File: src/rtl/sound_player.sv
// sound_player: plays a short fixed melody per sound ID as a square wave on o_speaker.
// Build macro SOUND_PRIORITY_EN: while busy, accept a retrigger only if its ID >= the playing ID.
module sound_player #(
  parameter int CLK_HZ      = 12_000_000,
  parameter int NOTE_CYCLES = 1_200_000,
  parameter int GAP_CYCLES  = 120_000
) (
  input  logic       i_clk,
  input  logic       i_reset,
  input  logic [1:0] i_soundselector,
  input  logic       i_playsound,
  output logic       o_speaker,
  output logic       o_busy
);

  localparam int HP_C5 = CLK_HZ / (2 * 523);
  localparam int HP_E5 = CLK_HZ / (2 * 659);
  localparam int HP_G5 = CLK_HZ / (2 * 784);
  localparam int HP_C6 = CLK_HZ / (2 * 1047);
  localparam int HP_G3 = CLK_HZ / (2 * 196);
  localparam int HP_D3 = CLK_HZ / (2 * 147);

  // Lowest note has the longest half-period and sizes the phase counter.
  localparam int PW = (HP_D3 > 1) ? $clog2(HP_D3) : 1;
  localparam int NW = (NOTE_CYCLES > 1) ? $clog2(NOTE_CYCLES) : 1;
  localparam int GW = (GAP_CYCLES > 1) ? $clog2(GAP_CYCLES) : 1;

  localparam logic [NW-1:0] NOTE_LAST = NW'(NOTE_CYCLES - 1);
  localparam logic [GW-1:0] GAP_LAST  = GW'(GAP_CYCLES - 1);

  localparam logic [1:0] SND_UI    = 2'd0;
  localparam logic [1:0] SND_NEXT  = 2'd1;
  localparam logic [1:0] SND_CRASH = 2'd2;
  localparam logic [1:0] SND_CELEB = 2'd3;

  // state  | meaning
  // S_IDLE | silent, waiting for a trigger
  // S_TONE | square wave for the current note
  // S_GAP  | silent spacing between two notes of one sound
  typedef enum logic [1:0] {S_IDLE, S_TONE, S_GAP} state_t;

  state_t          r_state;
  logic            r_play_q;
  logic [1:0]      r_sel;
  logic [1:0]      r_idx;
  logic [PW-1:0]   r_phase;
  logic [NW-1:0]   r_note;
  logic [GW-1:0]   r_gap;
  logic            r_speaker;

  state_t          w_state_nxt;
  logic [1:0]      w_sel_nxt;
  logic [1:0]      w_idx_nxt;
  logic [PW-1:0]   w_phase_nxt;
  logic [NW-1:0]   w_note_nxt;
  logic [GW-1:0]   w_gap_nxt;
  logic            w_speaker_nxt;
  logic            w_trig;
  logic            w_accept;
  logic [PW-1:0]   w_hp_last;
  logic [1:0]      w_idx_last;

  function automatic logic [PW-1:0] hp_last(input logic [1:0] sel, input logic [1:0] idx);
    int hp;
    hp = HP_C6;
    case (sel)
      SND_NEXT:  hp = (idx == 2'd0) ? HP_C5 : (idx == 2'd1) ? HP_E5 : HP_G5;
      SND_CRASH: hp = (idx == 2'd0) ? HP_G3 : HP_D3;
      SND_CELEB: begin
        case (idx)
          2'd0:    hp = HP_C5;
          2'd1:    hp = HP_E5;
          2'd2:    hp = HP_G5;
          default: hp = HP_C6;
        endcase
      end
      default:   hp = HP_C6;
    endcase
    return PW'(hp - 1);
  endfunction

  function automatic logic [1:0] idx_last(input logic [1:0] sel);
    case (sel)
      SND_UI:    return 2'd0;
      SND_NEXT:  return 2'd2;
      SND_CRASH: return 2'd1;
      default:   return 2'd3;
    endcase
  endfunction

  assign w_trig     = i_playsound & ~r_play_q;
  assign w_hp_last  = hp_last(r_sel, r_idx);
  assign w_idx_last = idx_last(r_sel);

`ifdef SOUND_PRIORITY_EN
  assign w_accept = w_trig & ((r_state == S_IDLE) | (i_soundselector >= r_sel));
`else
  assign w_accept = w_trig;
`endif

  always_ff @(posedge i_clk) begin
    if (i_reset) begin
      r_state   <= S_IDLE;
      r_play_q  <= 1'b0;
      r_sel     <= '0;
      r_idx     <= '0;
      r_phase   <= '0;
      r_note    <= '0;
      r_gap     <= '0;
      r_speaker <= 1'b0;
    end else begin
      r_state   <= w_state_nxt;
      r_play_q  <= i_playsound;
      r_sel     <= w_sel_nxt;
      r_idx     <= w_idx_nxt;
      r_phase   <= w_phase_nxt;
      r_note    <= w_note_nxt;
      r_gap     <= w_gap_nxt;
      r_speaker <= w_speaker_nxt;
    end
  end

  always_comb begin
    w_state_nxt   = r_state;
    w_sel_nxt     = r_sel;
    w_idx_nxt     = r_idx;
    w_phase_nxt   = r_phase;
    w_note_nxt    = r_note;
    w_gap_nxt     = r_gap;
    w_speaker_nxt = r_speaker;

    // An accepted trigger overrides whatever is playing, including the final note's last cycle.
    if (w_accept) begin
      w_state_nxt   = S_TONE;
      w_sel_nxt     = i_soundselector;
      w_idx_nxt     = '0;
      w_phase_nxt   = '0;
      w_note_nxt    = '0;
      w_gap_nxt     = '0;
      w_speaker_nxt = 1'b0;
    end else begin
      case (r_state)
        S_TONE: begin
          if (r_note == NOTE_LAST) begin
            w_state_nxt   = (r_idx == w_idx_last) ? S_IDLE : S_GAP;
            w_phase_nxt   = '0;
            w_note_nxt    = '0;
            w_gap_nxt     = '0;
            w_speaker_nxt = 1'b0;
          end else begin
            w_note_nxt = r_note + 1'b1;
            if (r_phase == w_hp_last) begin
              w_phase_nxt   = '0;
              w_speaker_nxt = ~r_speaker;
            end else begin
              w_phase_nxt = r_phase + 1'b1;
            end
          end
        end
        S_GAP: begin
          w_speaker_nxt = 1'b0;
          if (r_gap == GAP_LAST) begin
            w_state_nxt = S_TONE;
            w_idx_nxt   = r_idx + 2'd1;
            w_gap_nxt   = '0;
            w_phase_nxt = '0;
            w_note_nxt  = '0;
          end else begin
            w_gap_nxt = r_gap + 1'b1;
          end
        end
        default: begin
          w_state_nxt   = S_IDLE;
          w_phase_nxt   = '0;
          w_note_nxt    = '0;
          w_gap_nxt     = '0;
          w_speaker_nxt = 1'b0;
        end
      endcase
    end
  end

  assign o_speaker = r_speaker;
  assign o_busy    = (r_state != S_IDLE);

endmodule

File: config.mk
export PLATFORM = ihp-sg13g2
export DESIGN_NAME = sound_player
export DESIGN_NICKNAME = d
export VERILOG_FILES = /design/src/rtl/sound_player.sv
export SDC_FILE = /design/constraint.sdc
export NUM_CORES = 1
export LEC_CHECK = 0
export BUFFER_PORTS_ARGS = -buffer_cell sg13g2_buf_2
export CORE_ASPECT_RATIO = 1.2
export CORE_MARGIN = 17
export CORE_UTILIZATION = 56
export DETAILED_ROUTE_END_ITERATION = 16
export GPL_TIMING_DRIVEN = 0
export PLACE_DENSITY = 0.78
export SLEW_MARGIN = 20
export SYNTH_ARGS = -nofsm -noshare
export SYNTH_HDL_FRONTEND = slang
export SYNTH_SLANG_ARGS = --single-unit
File: constraint.sdc
create_clock -name i_clk -period 1.6 [get_ports i_clk]
set_input_delay 0 -clock i_clk [delete_from_list [all_inputs] [get_ports i_clk]]
set_output_delay 0 -clock i_clk [all_outputs]
set_load 0.1 [all_outputs]
==> summary.txt, run 1 <==
Status
  • Status: finished with violations
  • Failing checks: max-fanout violations, negative setup slack

Synth
  • Main combinational cell family by area after synthesis: simple AND/OR/NAND/NOR gates
  • Mapped cell area: a little under 0.007 mm²
  • Top cells by area, synth: dfrbpq_1, nor2_1, xor2_1
  • Mapped Cells: approximately 440
  • Syn. warnings: 1
  • Simple-gate share of the synthesized area: about 29%
  • Post-synthesis compound-gate area fraction: a little under a tenth
  • Post-synth cell types: 36
  • Sequential cell area fraction in the yosys report: around 45%
  • Syn avg cell area: 15.5 µm²
  • Mux cell area share after synthesis: 0.535%
  • FF+latch count, synth: 62
  • Synth area leader: dfrbpq_1
  • Yosys top cell area share: 44.8%
  • Xor/xnor share of the synthesized area: a little under a tenth

Global routing
  • First-pass GRT wire length: 20.1 mm
  • Initial antenna violation count: 0
  • Total gr overflow: 0
  • Vias in the first global route: ~3,400
  • Largest net degree at the start of global routing: 17
  • Gr usage total: 8.50%

Critical path
  • CP max-delay cell: dfrbpq_2
  • Critical-path maximum fanout: 8
  • Critical path, cell by cell: buf_8, buf_16, nand2_2, o21ai_1, a221oi_1, nand4_1, buf_2, nor4_2, a21o_1, buf_8, buf_16, buf_16, nor2_2
  • R2R setup slack: -0.04 ns
  • Worst EP required: around 1.8 ns
  • Worst Path Arrival: between 1.5 and 2 ns
  • CP delay by family, top: buffers and inverters
  • CP Capture Type: flip-flop
  • WP buf/inv: 6
  • CP Launch Type: flip-flop
  • Crit-path max cell delay: 0.22 ns
  • R2R Path Start: r_idx[1]
  • CP Class: reg -> reg
  • Most frequent CP cell: buf_16
  • Reg2Reg Depth: 13
  • R2R Path End: r_phase[15]

Min path
  • Worst hold stages: 3
  • Hold_sp: i_reset
  • Hold EP: r_state[0]
  • Worst min path class: in -> reg

Die
  • Core ar.: about 0.012 mm²
  • Die area: ~0.021 mm²
  • Width of the die: roughly 130 µm
  • TAP cells: 0
  • Cell row count: 31
  • Starting Density: between 50% and 60%
  • Die Span Y: 155 µm
  • # IOs: 7

Placement
  • Worst slack, placed: -0.482 ns
  • Port bufs: 5
  • DP Area: around 0.0074 mm²
  • Detail Placement HPWL: approximately 8.5 mm
  • Routability-driven placement congestion ratio: ~0.44

Routing
  • Metal4 wire length: 1.21 mm
  • Final ANT Viol Nets: 0
  • Vias: between 3,000 and 4,000
  • WL final: approximately 13 mm
  • WL/cell: 21.7 µm
  • Initial DRC Count: 399
  • Metal3 Wirelength: roughly 4.6 mm
  • Metal2 wire length: approximately 6.7 mm
  • DRC: 0
  • Via density: 6.04
  • DR pass1 iterations: 4

CTS
  • Worst-Skew Late Latency: around 0.33 ns
  • CTS tree: built
  • Root Buffer: buf_4
  • Clk buf depth: 2
  • Reg clk slew, reported paths: 0.03 ns
  • TritonCTS Buffers: 17
  • CTS H-tree lvls: 4
  • CTS Sinks: 62

Timing
  • Max Freq: slightly above 0.6 GHz
  • Slew Limit Fails: 0
  • Slew HR: 89.9%
  • Number of setup violations in the final report: 10
  • Post-Route Setup TNS: -0.309 ns
  • Clk_skew: around 0.005 ns
  • Slew @ Worst Pin: 0.254 ns
  • Max-fanout violation count: 1
  • RSZ-0062 raised after global routing: yes
  • Final worst-path cycle share: 103%
  • Hold Slack: around 0.26 ns
  • Worst setup margin: -0.0408 ns
  • Minimum clock period after layout: ~1.6 ns
  • Hold Vio Cnt, Final: 0

Power
  • Total internal power: approximately 3000 µW
  • PD cells: ~410 mW/mm²
  • Peak VDD IR: 4240 µV
  • Power share of the clock group: around 34%
  • Tot Pwr: ~3500 µW
  • P_leak: 0.252 µW
  • Sw power: between 500 and 600 µW
  • Reg power frac: between 60% and 70%
  • Switch share: roughly 15%
  • Comb pwr share: under 10%

Finish
  • Fraction of layout cells with a size suffix above 1: between 10% and 20%
  • Nets@finish: 584
  • Area growth from synthesis to layout: 25.9%
  • Most frequent cells in the layout: tiehi, nor2_1, dfrbpq_1
  • Most common cell after layout, fill and taps aside: tiehi
  • Fin area: around 0.0085 mm²
  • Diodes inserted: 0

Job
  • Max_cap viols: 0
registers in the layout (all words and copies together) (netlist names):
signal and count:
r_phase 16, r_play_q 1, r_gap 17, r_note 21, r_sel 2, o_speaker 1, r_idx 2, r_state 2
cell families after synthesis:
group	Yosys count
and+or+nand+nor	216
xor gates and xnor gates	43
muxes	2
other	1
buffers and inverters	49
DFF	62
AOI/OAI and AO/OA	64
how the worst max path moves through the flow:
stage,startpoint,endpoint,depth (start not counted)
2_1_floorplan,r_note[1],r_note[20],10
3_3_place_gp,r_note[0],r_phase[6],11
3_5_place_dp,r_sel[0],r_phase[8],13
4_1_cts,r_gap[0],r_phase[4],12
5_1_grt,r_idx[1],r_phase[6],11
6_report,r_idx[1],r_phase[15],13
power groups by stage:
stage / Sequential, µW / Clock (µW) / Combinational (µW)
final: 2110 / 1190 / 172
after global placement: 2130 / 0 / 114
after detailed placement: 2130 / 0 / 120
after CTS: 2110 / 1210 / 146
after global routing: 2110 / 1280 / 188
after floorplan: 2130 / 0 / 93.1
worst reg2reg max path: stages, from the launching register on:
cell and delay, ns:
dfrbpq_2 0.22, buf_8 0.10, buf_16 0.07, nand2_2 0.03
o21ai_1 0.06, a221oi_1 0.20, nand4_1 0.18, buf_2 0.12
nor4_2 0.13, a21o_1 0.16, buf_8 0.09, buf_16 0.07
buf_16 0.07, nor2_2 0.03
what timing repair did:
| item | 4_1_cts | 5_1_grt |
|---|---|---|
| pin swaps | 12 | 29 |
| setup buffers | 22 | 29 |
| hold buffers | 6 | 0 |
| setup endpoints to repair | 47 | 37 |
| endpoints found under the hold margin | 4 | 0 |
| resized for setup | 35 | 43 |
area by class of cell:
| type | count | area, µm² |
|---|---|---|
| Sequential cell | 62 | 3060 |
| Clock inverter | 2 | 10.9 |
| Multi-Input combinational cell | 325 | 3350 |
| Inverter | 17 | 92.5 |
| Buffer | 22 | 365 |
| Timing Repair Buffer | 72 | 822 |
| Clock buffer | 17 | 392 |
| Tie cell | 62 | 450 |
| Fill cell | 528 | 3160 |
through the flow:
stage               utilization [%]  std cells
detailed placement             62.9        515
global placement               62.1        503
CTS                            69.8        559
finish                         73.0        579
global route                   73.0        579
floorplan                         -        498
synthesized netlist by cell type (all sizes together):
cell type and n:
nor2 68, dfrbpq 62, nand2 35, buf 32
o21ai 27, xor2 27, a21oi 20, nand2b 18
nand3 18, inv 17, xnor2 16, nand4 15
and4 9, nor2b 9, nor3 9, a22oi 8
and2 8, or2 8, nor4 6, a221oi 5
and3 5, a21o 4, or3 3, or4 3
mux2 2, nand3b 2, tiehi 1
per-layer routing:
| layer | global-route usage, % | share of wire (%) |
|---|---|---|
| Metal2 | 22.8 | 53 |
| Metal3 | 11.6 | 37 |
| Metal4 | 1.00 | 9.7 |
| Metal5 | 0 | 0.14 |
Note: power is estimated with default switching activity, not from simulation.
==> run 2, diff against run 1 <==
--- a/config.mk
+++ b/config.mk
@@ -6,12 +6,14 @@
 export NUM_CORES = 1
 export LEC_CHECK = 0
 export BUFFER_PORTS_ARGS = -buffer_cell sg13g2_buf_2
+export CELL_PAD_IN_SITES_DETAIL_PLACEMENT = 1
+export CELL_PAD_IN_SITES_GLOBAL_PLACEMENT = 2
 export CORE_ASPECT_RATIO = 1.2
-export CORE_MARGIN = 17
-export CORE_UTILIZATION = 56
+export CORE_UTILIZATION = 38
+export CTS_BUF_LIST = sg13g2_buf_8 sg13g2_buf_16
 export DETAILED_ROUTE_END_ITERATION = 16
 export GPL_TIMING_DRIVEN = 0
-export PLACE_DENSITY = 0.78
+export PLACE_DENSITY_LB_ADDON = 0.1
 export SLEW_MARGIN = 20
 export SYNTH_ARGS = -nofsm -noshare
 export SYNTH_HDL_FRONTEND = slang
==> summary.txt, run 2 (synthesis gave the netlist of run 1 again) <==
Finish
  • Max reg flops: 21 (unchanged)
  • Fin cells: 577 (was 579)
  • Diodes inserted: 0 (unchanged)
  • Final Util: 50.9% (was 73.0%)
  • Largest register by flop count: r_note (unchanged)
  • Area growth from synthesis to layout: 30.9% (was 25.9%)
  • Biggest registers after layout: r_note x21, r_gap x17, r_phase x16 (unchanged)
  • # fillers: 1,199 (was 528)
  • Fraction of layout cells with a size suffix above 1: 16.1% (was 17.3%)
  • Nets@finish: 582 (was 584)
  • Most frequent cells in the layout: nor2_1, tiehi, dfrbpq_1 (was tiehi, nor2_1, dfrbpq_1)

Die
  • Starting Density: 38.9% (was 58.0%)
  • Core ar.: 0.0174 mm² (was 0.0117 mm²)
  • # IOs: 7 (unchanged)
  • Width of the die: 157 µm (was 134 µm)
  • Die area: 0.0285 mm² (was 0.0208 mm²)
  • TAP cells: 0 (unchanged)
  • Cell row count: 38 (was 31)
  • Die Span Y: 181 µm (was 155 µm)

Critical path
  • CP Launch Point: r_gap[0] (was r_idx[1])
  • R2R setup slack: 0.06 ns (was -0.04 ns)
  • Worst EP required: 1.77 ns (was 1.81 ns)
  • CP Class: reg -> reg (unchanged)
  • CP Capture Type: flip-flop (unchanged)
  • CP Launch Type: flip-flop (unchanged)
  • R2R Path Start: r_gap[0] (was r_idx[1])
  • Worst Path Arrival: 1.71 ns (was 1.85 ns)
  • Critical-path maximum fanout: 6 (was 8)

Global routing
  • Gr usage total: 6.84% (was 8.50%)
  • Total gr overflow: 0 (unchanged)
  • Largest net degree at the start of global routing: 17 (unchanged)
  • Initial antenna violation count: 0 (unchanged)
  • Vias in the first global route: 3,277 (was 3,391)
  • First-pass GRT wire length: 21.7 mm (was 20.1 mm)

Job
  • Max_cap viols: 0 (unchanged)

Placement
  • Detail Placement HPWL: 9.85 mm (was 8.48 mm)
  • Inst Count DP: 515 (unchanged)
  • Port bufs: 5 (unchanged)
  • Routability-driven placement congestion ratio: 0.436 (was 0.445)
  • Worst slack, placed: -0.614 ns (was -0.482 ns)

Timing
  • Clk_skew: 0.00494 ns (was 0.00512 ns)
  • Max-fanout violation count: 1 (unchanged)
  • Post-Route Setup TNS: 0 ns (was -0.309 ns)
  • Hold Vio Cnt, Final: 0 (unchanged)
  • Worst setup margin: 0.0626 ns (was -0.0408 ns)
  • Slew Limit Fails: 0 (unchanged)
  • Max Freq: 0.650 GHz (was 0.609 GHz)
  • Minimum clock period after layout: 1.54 ns (was 1.64 ns)
  • Slew HR: 87.9% (was 89.9%)
  • Slew @ Worst Pin: 0.303 ns (was 0.254 ns)
  • Final worst-path cycle share: 96.1% (was 103%)
  • Number of setup violations in the final report: 0 (was 10)

CTS
  • CTS H-tree lvls: 4 (unchanged)
  • Worst-Skew Late Latency: 0.29 ns (was 0.33 ns)
  • Root Buffer: buf_8 (was buf_4)
  • TritonCTS Buffers: 17 (unchanged)
  • Clk buf depth: 2 (unchanged)
  • CTS tree: built (unchanged)
  • CTS Sinks: 62 (unchanged)
  • Reg clk slew, reported paths: 0.03 ns (about the same)

Min path
  • Worst min path class: in -> reg (unchanged)
  • Hold_sp: i_reset (unchanged)

Routing
  • DRC: 0 (unchanged)
  • DR pass1 iterations: 4 (unchanged)
  • WL/cell: 24.3 µm (was 21.7 µm)
  • Initial DRC Count: 145 (was 399)
  • Vias: 3,306 (was 3,497)
  • Via density: 5.73 (was 6.04)
  • WL final: 14.0 mm (was 12.6 mm)
  • Metal4 wire length: 685 µm (was 1.21 mm)
  • Metal2 wire length: 8.46 mm (was 6.72 mm)
  • Metal3 Wirelength: 4.89 mm (was 4.62 mm)
  • Final ANT Viol Nets: 0 (unchanged)

Power
  • PD cells: 491 mW/mm² (was 407 mW/mm²)
  • P_leak: 0.537 µW (was 0.252 µW)
  • Peak VDD IR: 8850 µV (was 4240 µV)

Status
  • Failing checks: max-fanout violations (was max-fanout violations, negative setup slack)
  • Status: finished with violations (unchanged)
## run 2: path summary, 6_finish.rpt
| kind | cells past startpoint | endpoint |
|---|---|---|
| min reg2reg | 2 | r_gap[4] |
| min | 3 | r_state[0] |
| max | 11 | r_phase[4] |
| max reg2reg | 11 | r_phase[4] |
## run 2: area by class of cell
cell class | count | area [µm²] | area share, %
repair buffers | 72 | 846 | 9.53
clock inverters | 2 | 10.9 | 0.123
multi-input cells | 325 | 3310 | 37.3
plain buffers | 20 | 354 | 3.99
inverters | 17 | 92.5 | 1.04
clock buffers | 17 | 749 | 8.45
tie cells | 62 | 450 | 5.07
flip-flops and latches | 62 | 3060 | 34.5
## run 2: where the power goes
part | internal [µW] | switching (µW)
clock network | 1500 | 566
logic | 78.8 | 97.4
registers | 2110 | 4.07
## run 2: routing by layer
metal,global-route usage (%),part of all wire (%)
Metal5,0,0
Metal3,9.06,35
Metal4,0.264,4.9
Metal2,19.0,60
## run 2: repair_timing
action | CTS | global route
hold endpoints to repair | 4 | 0
setup endpoints to repair | 48 | 33
pin swaps | 16 | 26
resized for setup | 47 | 21
setup buffers | 21 | 29
hold buffers | 7 | 0
## run 2: critical path, stage by stage, from the launching register on
cell and delay (ns):
dfrbpq_2 0.20, and4_2 0.20, nand4_1 0.12, o21ai_1 0.12, buf_2 0.11, buf_8 0.08
buf_2 0.09, and2_1 0.11, buf_8 0.08, nand4_1 0.12, xor2_1 0.13, nor2_2 0.05
## run 2: through the flow
step | hold slack (ns) | power [µW] | cell area, µm²
3_3_place_gp | 0.159 | 2250 | 7270
5_1_grt | 0.309 | 4490 | 8870
6_report | 0.291 | 4350 | 8870
3_5_place_dp | 0.164 | 2260 | 7360
2_1_floorplan | 0.0901 | 2220 | 7220
4_1_cts | 0.271 | 4380 | 8570
==> run 3, diff against run 2 <==
==> constraint.sdc (replaced) <==
create_clock -name i_clk -period 1.41 [get_ports i_clk]
set_input_delay 0 -clock i_clk [delete_from_list [all_inputs] [get_ports i_clk]]
set_output_delay 0 -clock i_clk [all_outputs]
set_load 0.1 [all_outputs]
==> summary.txt, run 3 (synthesis gave the netlist of run 1 again) <==
Die
  • Starting Density: 38.9% (unchanged)
  • Core ar.: 0.0174 mm² (unchanged)
  • Die area: 0.0285 mm² (unchanged)
  • Width of the die: 157 µm (unchanged)
  • # IOs: 7 (unchanged)
  • Cell row count: 38 (unchanged)
  • TAP cells: 0 (unchanged)
  • Die Span Y: 181 µm (unchanged)

Placement
  • Routability-driven placement congestion ratio: 0.442 (was 0.436)
  • Detail Placement HPWL: 9.91 mm (was 9.85 mm)
  • Port bufs: 5 (unchanged)

Global routing
  • Gr usage total: 7.23% (was 6.84%)
  • Initial antenna violation count: 0 (unchanged)
  • Vias in the first global route: 3,641 (was 3,277)
  • Total gr overflow: 0 (unchanged)
  • First-pass GRT wire length: 23.4 mm (was 21.7 mm)
  • Largest net degree at the start of global routing: 17 (unchanged)

Finish
  • Multi-input logic area: 0.00345 mm² (was 0.00331 mm²)
  • Largest register by flop count: r_note (unchanged)
  • Fraction of layout cells with a size suffix above 1: 21.4% (was 16.1%)
  • Final Util: 55.5% (was 50.9%)
  • Most common cell after layout, fill and taps aside: buf_1
  • Max reg flops: 21 (unchanged)
  • Area growth from synthesis to layout: 42.8% (was 30.9%)
  • Nets@finish: 617 (was 582)
  • Most frequent cells in the layout: buf_1, tiehi, dfrbpq_1 (was nor2_1, tiehi, dfrbpq_1)
  • # fillers: 1,154 (was 1,199)
  • Register area: 0.00306 mm² (about the same)
  • Biggest registers after layout: r_note x21, r_gap x17, r_phase x16 (unchanged)
  • Diodes inserted: 0 (unchanged)

Routing
  • Vias: 3,487 (was 3,306)
  • Initial DRC Count: 161 (was 145)
  • Metal4 wire length: 433 µm (was 685 µm)
  • Metal3 Wirelength: 6.15 mm (was 4.89 mm)
  • Metal2 wire length: 8.52 mm (was 8.46 mm)
  • DR pass1 iterations: 4 (unchanged)
  • DRC: 0 (unchanged)
  • Via density: 5.58 (was 5.73)
  • WL final: 15.1 mm (was 14.0 mm)
  • WL/cell: 24.2 µm (was 24.3 µm)
  • Final ANT Viol Nets: 0 (unchanged)

Critical path
  • CP delay by family, top: simple AND/OR/NAND/NOR gates (unchanged)
  • Worst EP required: 1.59 ns (was 1.77 ns)
  • CP max-delay cell: dfrbpq_2 (unchanged)
  • Worst Path Arrival: 1.80 ns (was 1.71 ns)
  • WP buf/inv: 5 (was 4)
  • CP Capture Type: flip-flop (unchanged)
  • Critical-path maximum fanout: 8 (was 6)
  • Most frequent CP cell: buf_8
  • CP Launch Type: flip-flop (unchanged)
  • Critical path, cell by cell: buf_8, buf_8, nor2_2, a22oi_1, a22oi_1, nand4_1, nor4_2, a21o_1, buf_8, buf_16, buf_16, nor2_2 (was and4_2, nand4_1, o21ai_1, buf_2, buf_8, buf_2, and2_1, buf_8, nand4_1, xor2_1, nor2_2)
  • Crit-path max cell delay: 0.21 ns (was 0.20 ns)
  • CP Class: reg -> reg (unchanged)

Timing
  • RSZ-0062 raised after global routing: yes
  • Number of setup violations in the final report: 27 (was 0)
  • Clk_skew: 0.00407 ns (was 0.00494 ns)
  • Slew @ Worst Pin: 0.368 ns (was 0.303 ns)
  • Slew Limit Fails: 0 (unchanged)
  • Final worst-path cycle share: 115% (was 96.1%)
  • Worst setup margin: -0.211 ns (was 0.0626 ns)
  • Max-fanout violation count: 1 (unchanged)
  • Hold Vio Cnt, Final: 0 (unchanged)
  • Slew HR: 85.3% (was 87.9%)
  • Minimum clock period after layout: 1.62 ns (was 1.54 ns)
  • Max Freq: 0.617 GHz (was 0.650 GHz)

Job
  • Max_cap viols: 0 (unchanged)

Status
  • Status: finished with violations (unchanged)
  • Failing checks: max-fanout violations, negative setup slack (was max-fanout violations)

CTS
  • Root Buffer: buf_8 (unchanged)
  • CTS H-tree lvls: 4 (unchanged)
  • Reg clk slew, reported paths: 0.03 ns (about the same)
  • CTS tree: built (unchanged)
  • Clk buf depth: 2 (unchanged)
  • CTS Sinks: 62 (unchanged)
  • Worst-Skew Late Latency: 0.29 ns (about the same)
  • TritonCTS Buffers: 17 (unchanged)

Power
  • PD cells: 524 mW/mm² (was 491 mW/mm²)
  • P_leak: 0.493 µW (was 0.537 µW)
  • Tot Pwr: 5080 µW (was 4350 µW)
  • Peak VDD IR: 10,100 µV (was 8850 µV)

Min path
  • Worst min path class: in -> reg (unchanged)
run 3: cell count changes in the layout (fill, tap and decap cells not counted), sizes merged:
cell and change:
inv +13, buf +35
run 3: per-layer routing:
layer | part of all wire [%] | vias up | global-route usage, %
Metal5 | 0.013 | - | 0
Metal1 | - | 1826 | -
Metal4 | 2.9 | 2 | 0
Metal3 | 41 | 70 | 11.1
Metal2 | 56 | 1589 | 18.5
run 3: final timing paths:
kind | start | endpoint | slack [ns] | cells past startpoint
max | r_idx[0] | r_phase[13] | -0.21 | 12
min | i_reset | r_state[0] | 0.30 | 3
max reg2reg | r_idx[0] | r_phase[13] | -0.21 | 12
min reg2reg | r_gap[3] | r_gap[3] | 0.32 | 2
run 3: through the flow:
| stage | instance area, µm² | hold slack [ns] | TNS [ns] | setup slack [ns] | instances |
|---|---|---|---|---|---|
| floorplan | 7240 | 0.0901 | -0.0935 | -0.0581 | 498 |
| global placement | 7290 | 0.161 | -6.93 | -0.273 | 503 |
| detailed placement | 7380 | 0.166 | -22.16 | -0.772 | 515 |
| CTS | 9180 | 0.295 | -2.84 | -0.179 | 601 |
| global route | 9680 | 0.304 | -7.21 | -0.282 | 625 |
| finish | 9680 | 0.297 | -3.47 | -0.211 | 625 |
run 3: report_power, final:
part           internal, µW  switching, µW  total, µW
registers              2390           4.83       2400
logic                   119            123        242
clock network          1730            708       2440
total                  4240            836       5080
run 3: final cells by class:
cell class                 count  area share (%)
tie                           62            4.65
multi-input combinational    325            35.7
inverter                      17           0.956
clock buffer                  17            7.74
timing repair buffer         106            14.0
clock inverter                15           0.843
sequential                    62            31.6
buffer                        21            4.59
run 3: worst min-delay path, delay by kind of cell:
kind	cells	cell delay, ns
buf+inv	2	0.49
compound gates	1	0.06
run 3: timing repair:
item / 4_1_cts / 5_1_grt
pin swaps: 35 / 32
endpoints found under the hold margin: 4 / 0
endpoints found under the setup margin: 51 / 54
gates resized for setup: 75 / 55
hold buffers: 7 / 0
setup buffers: 55 / 34
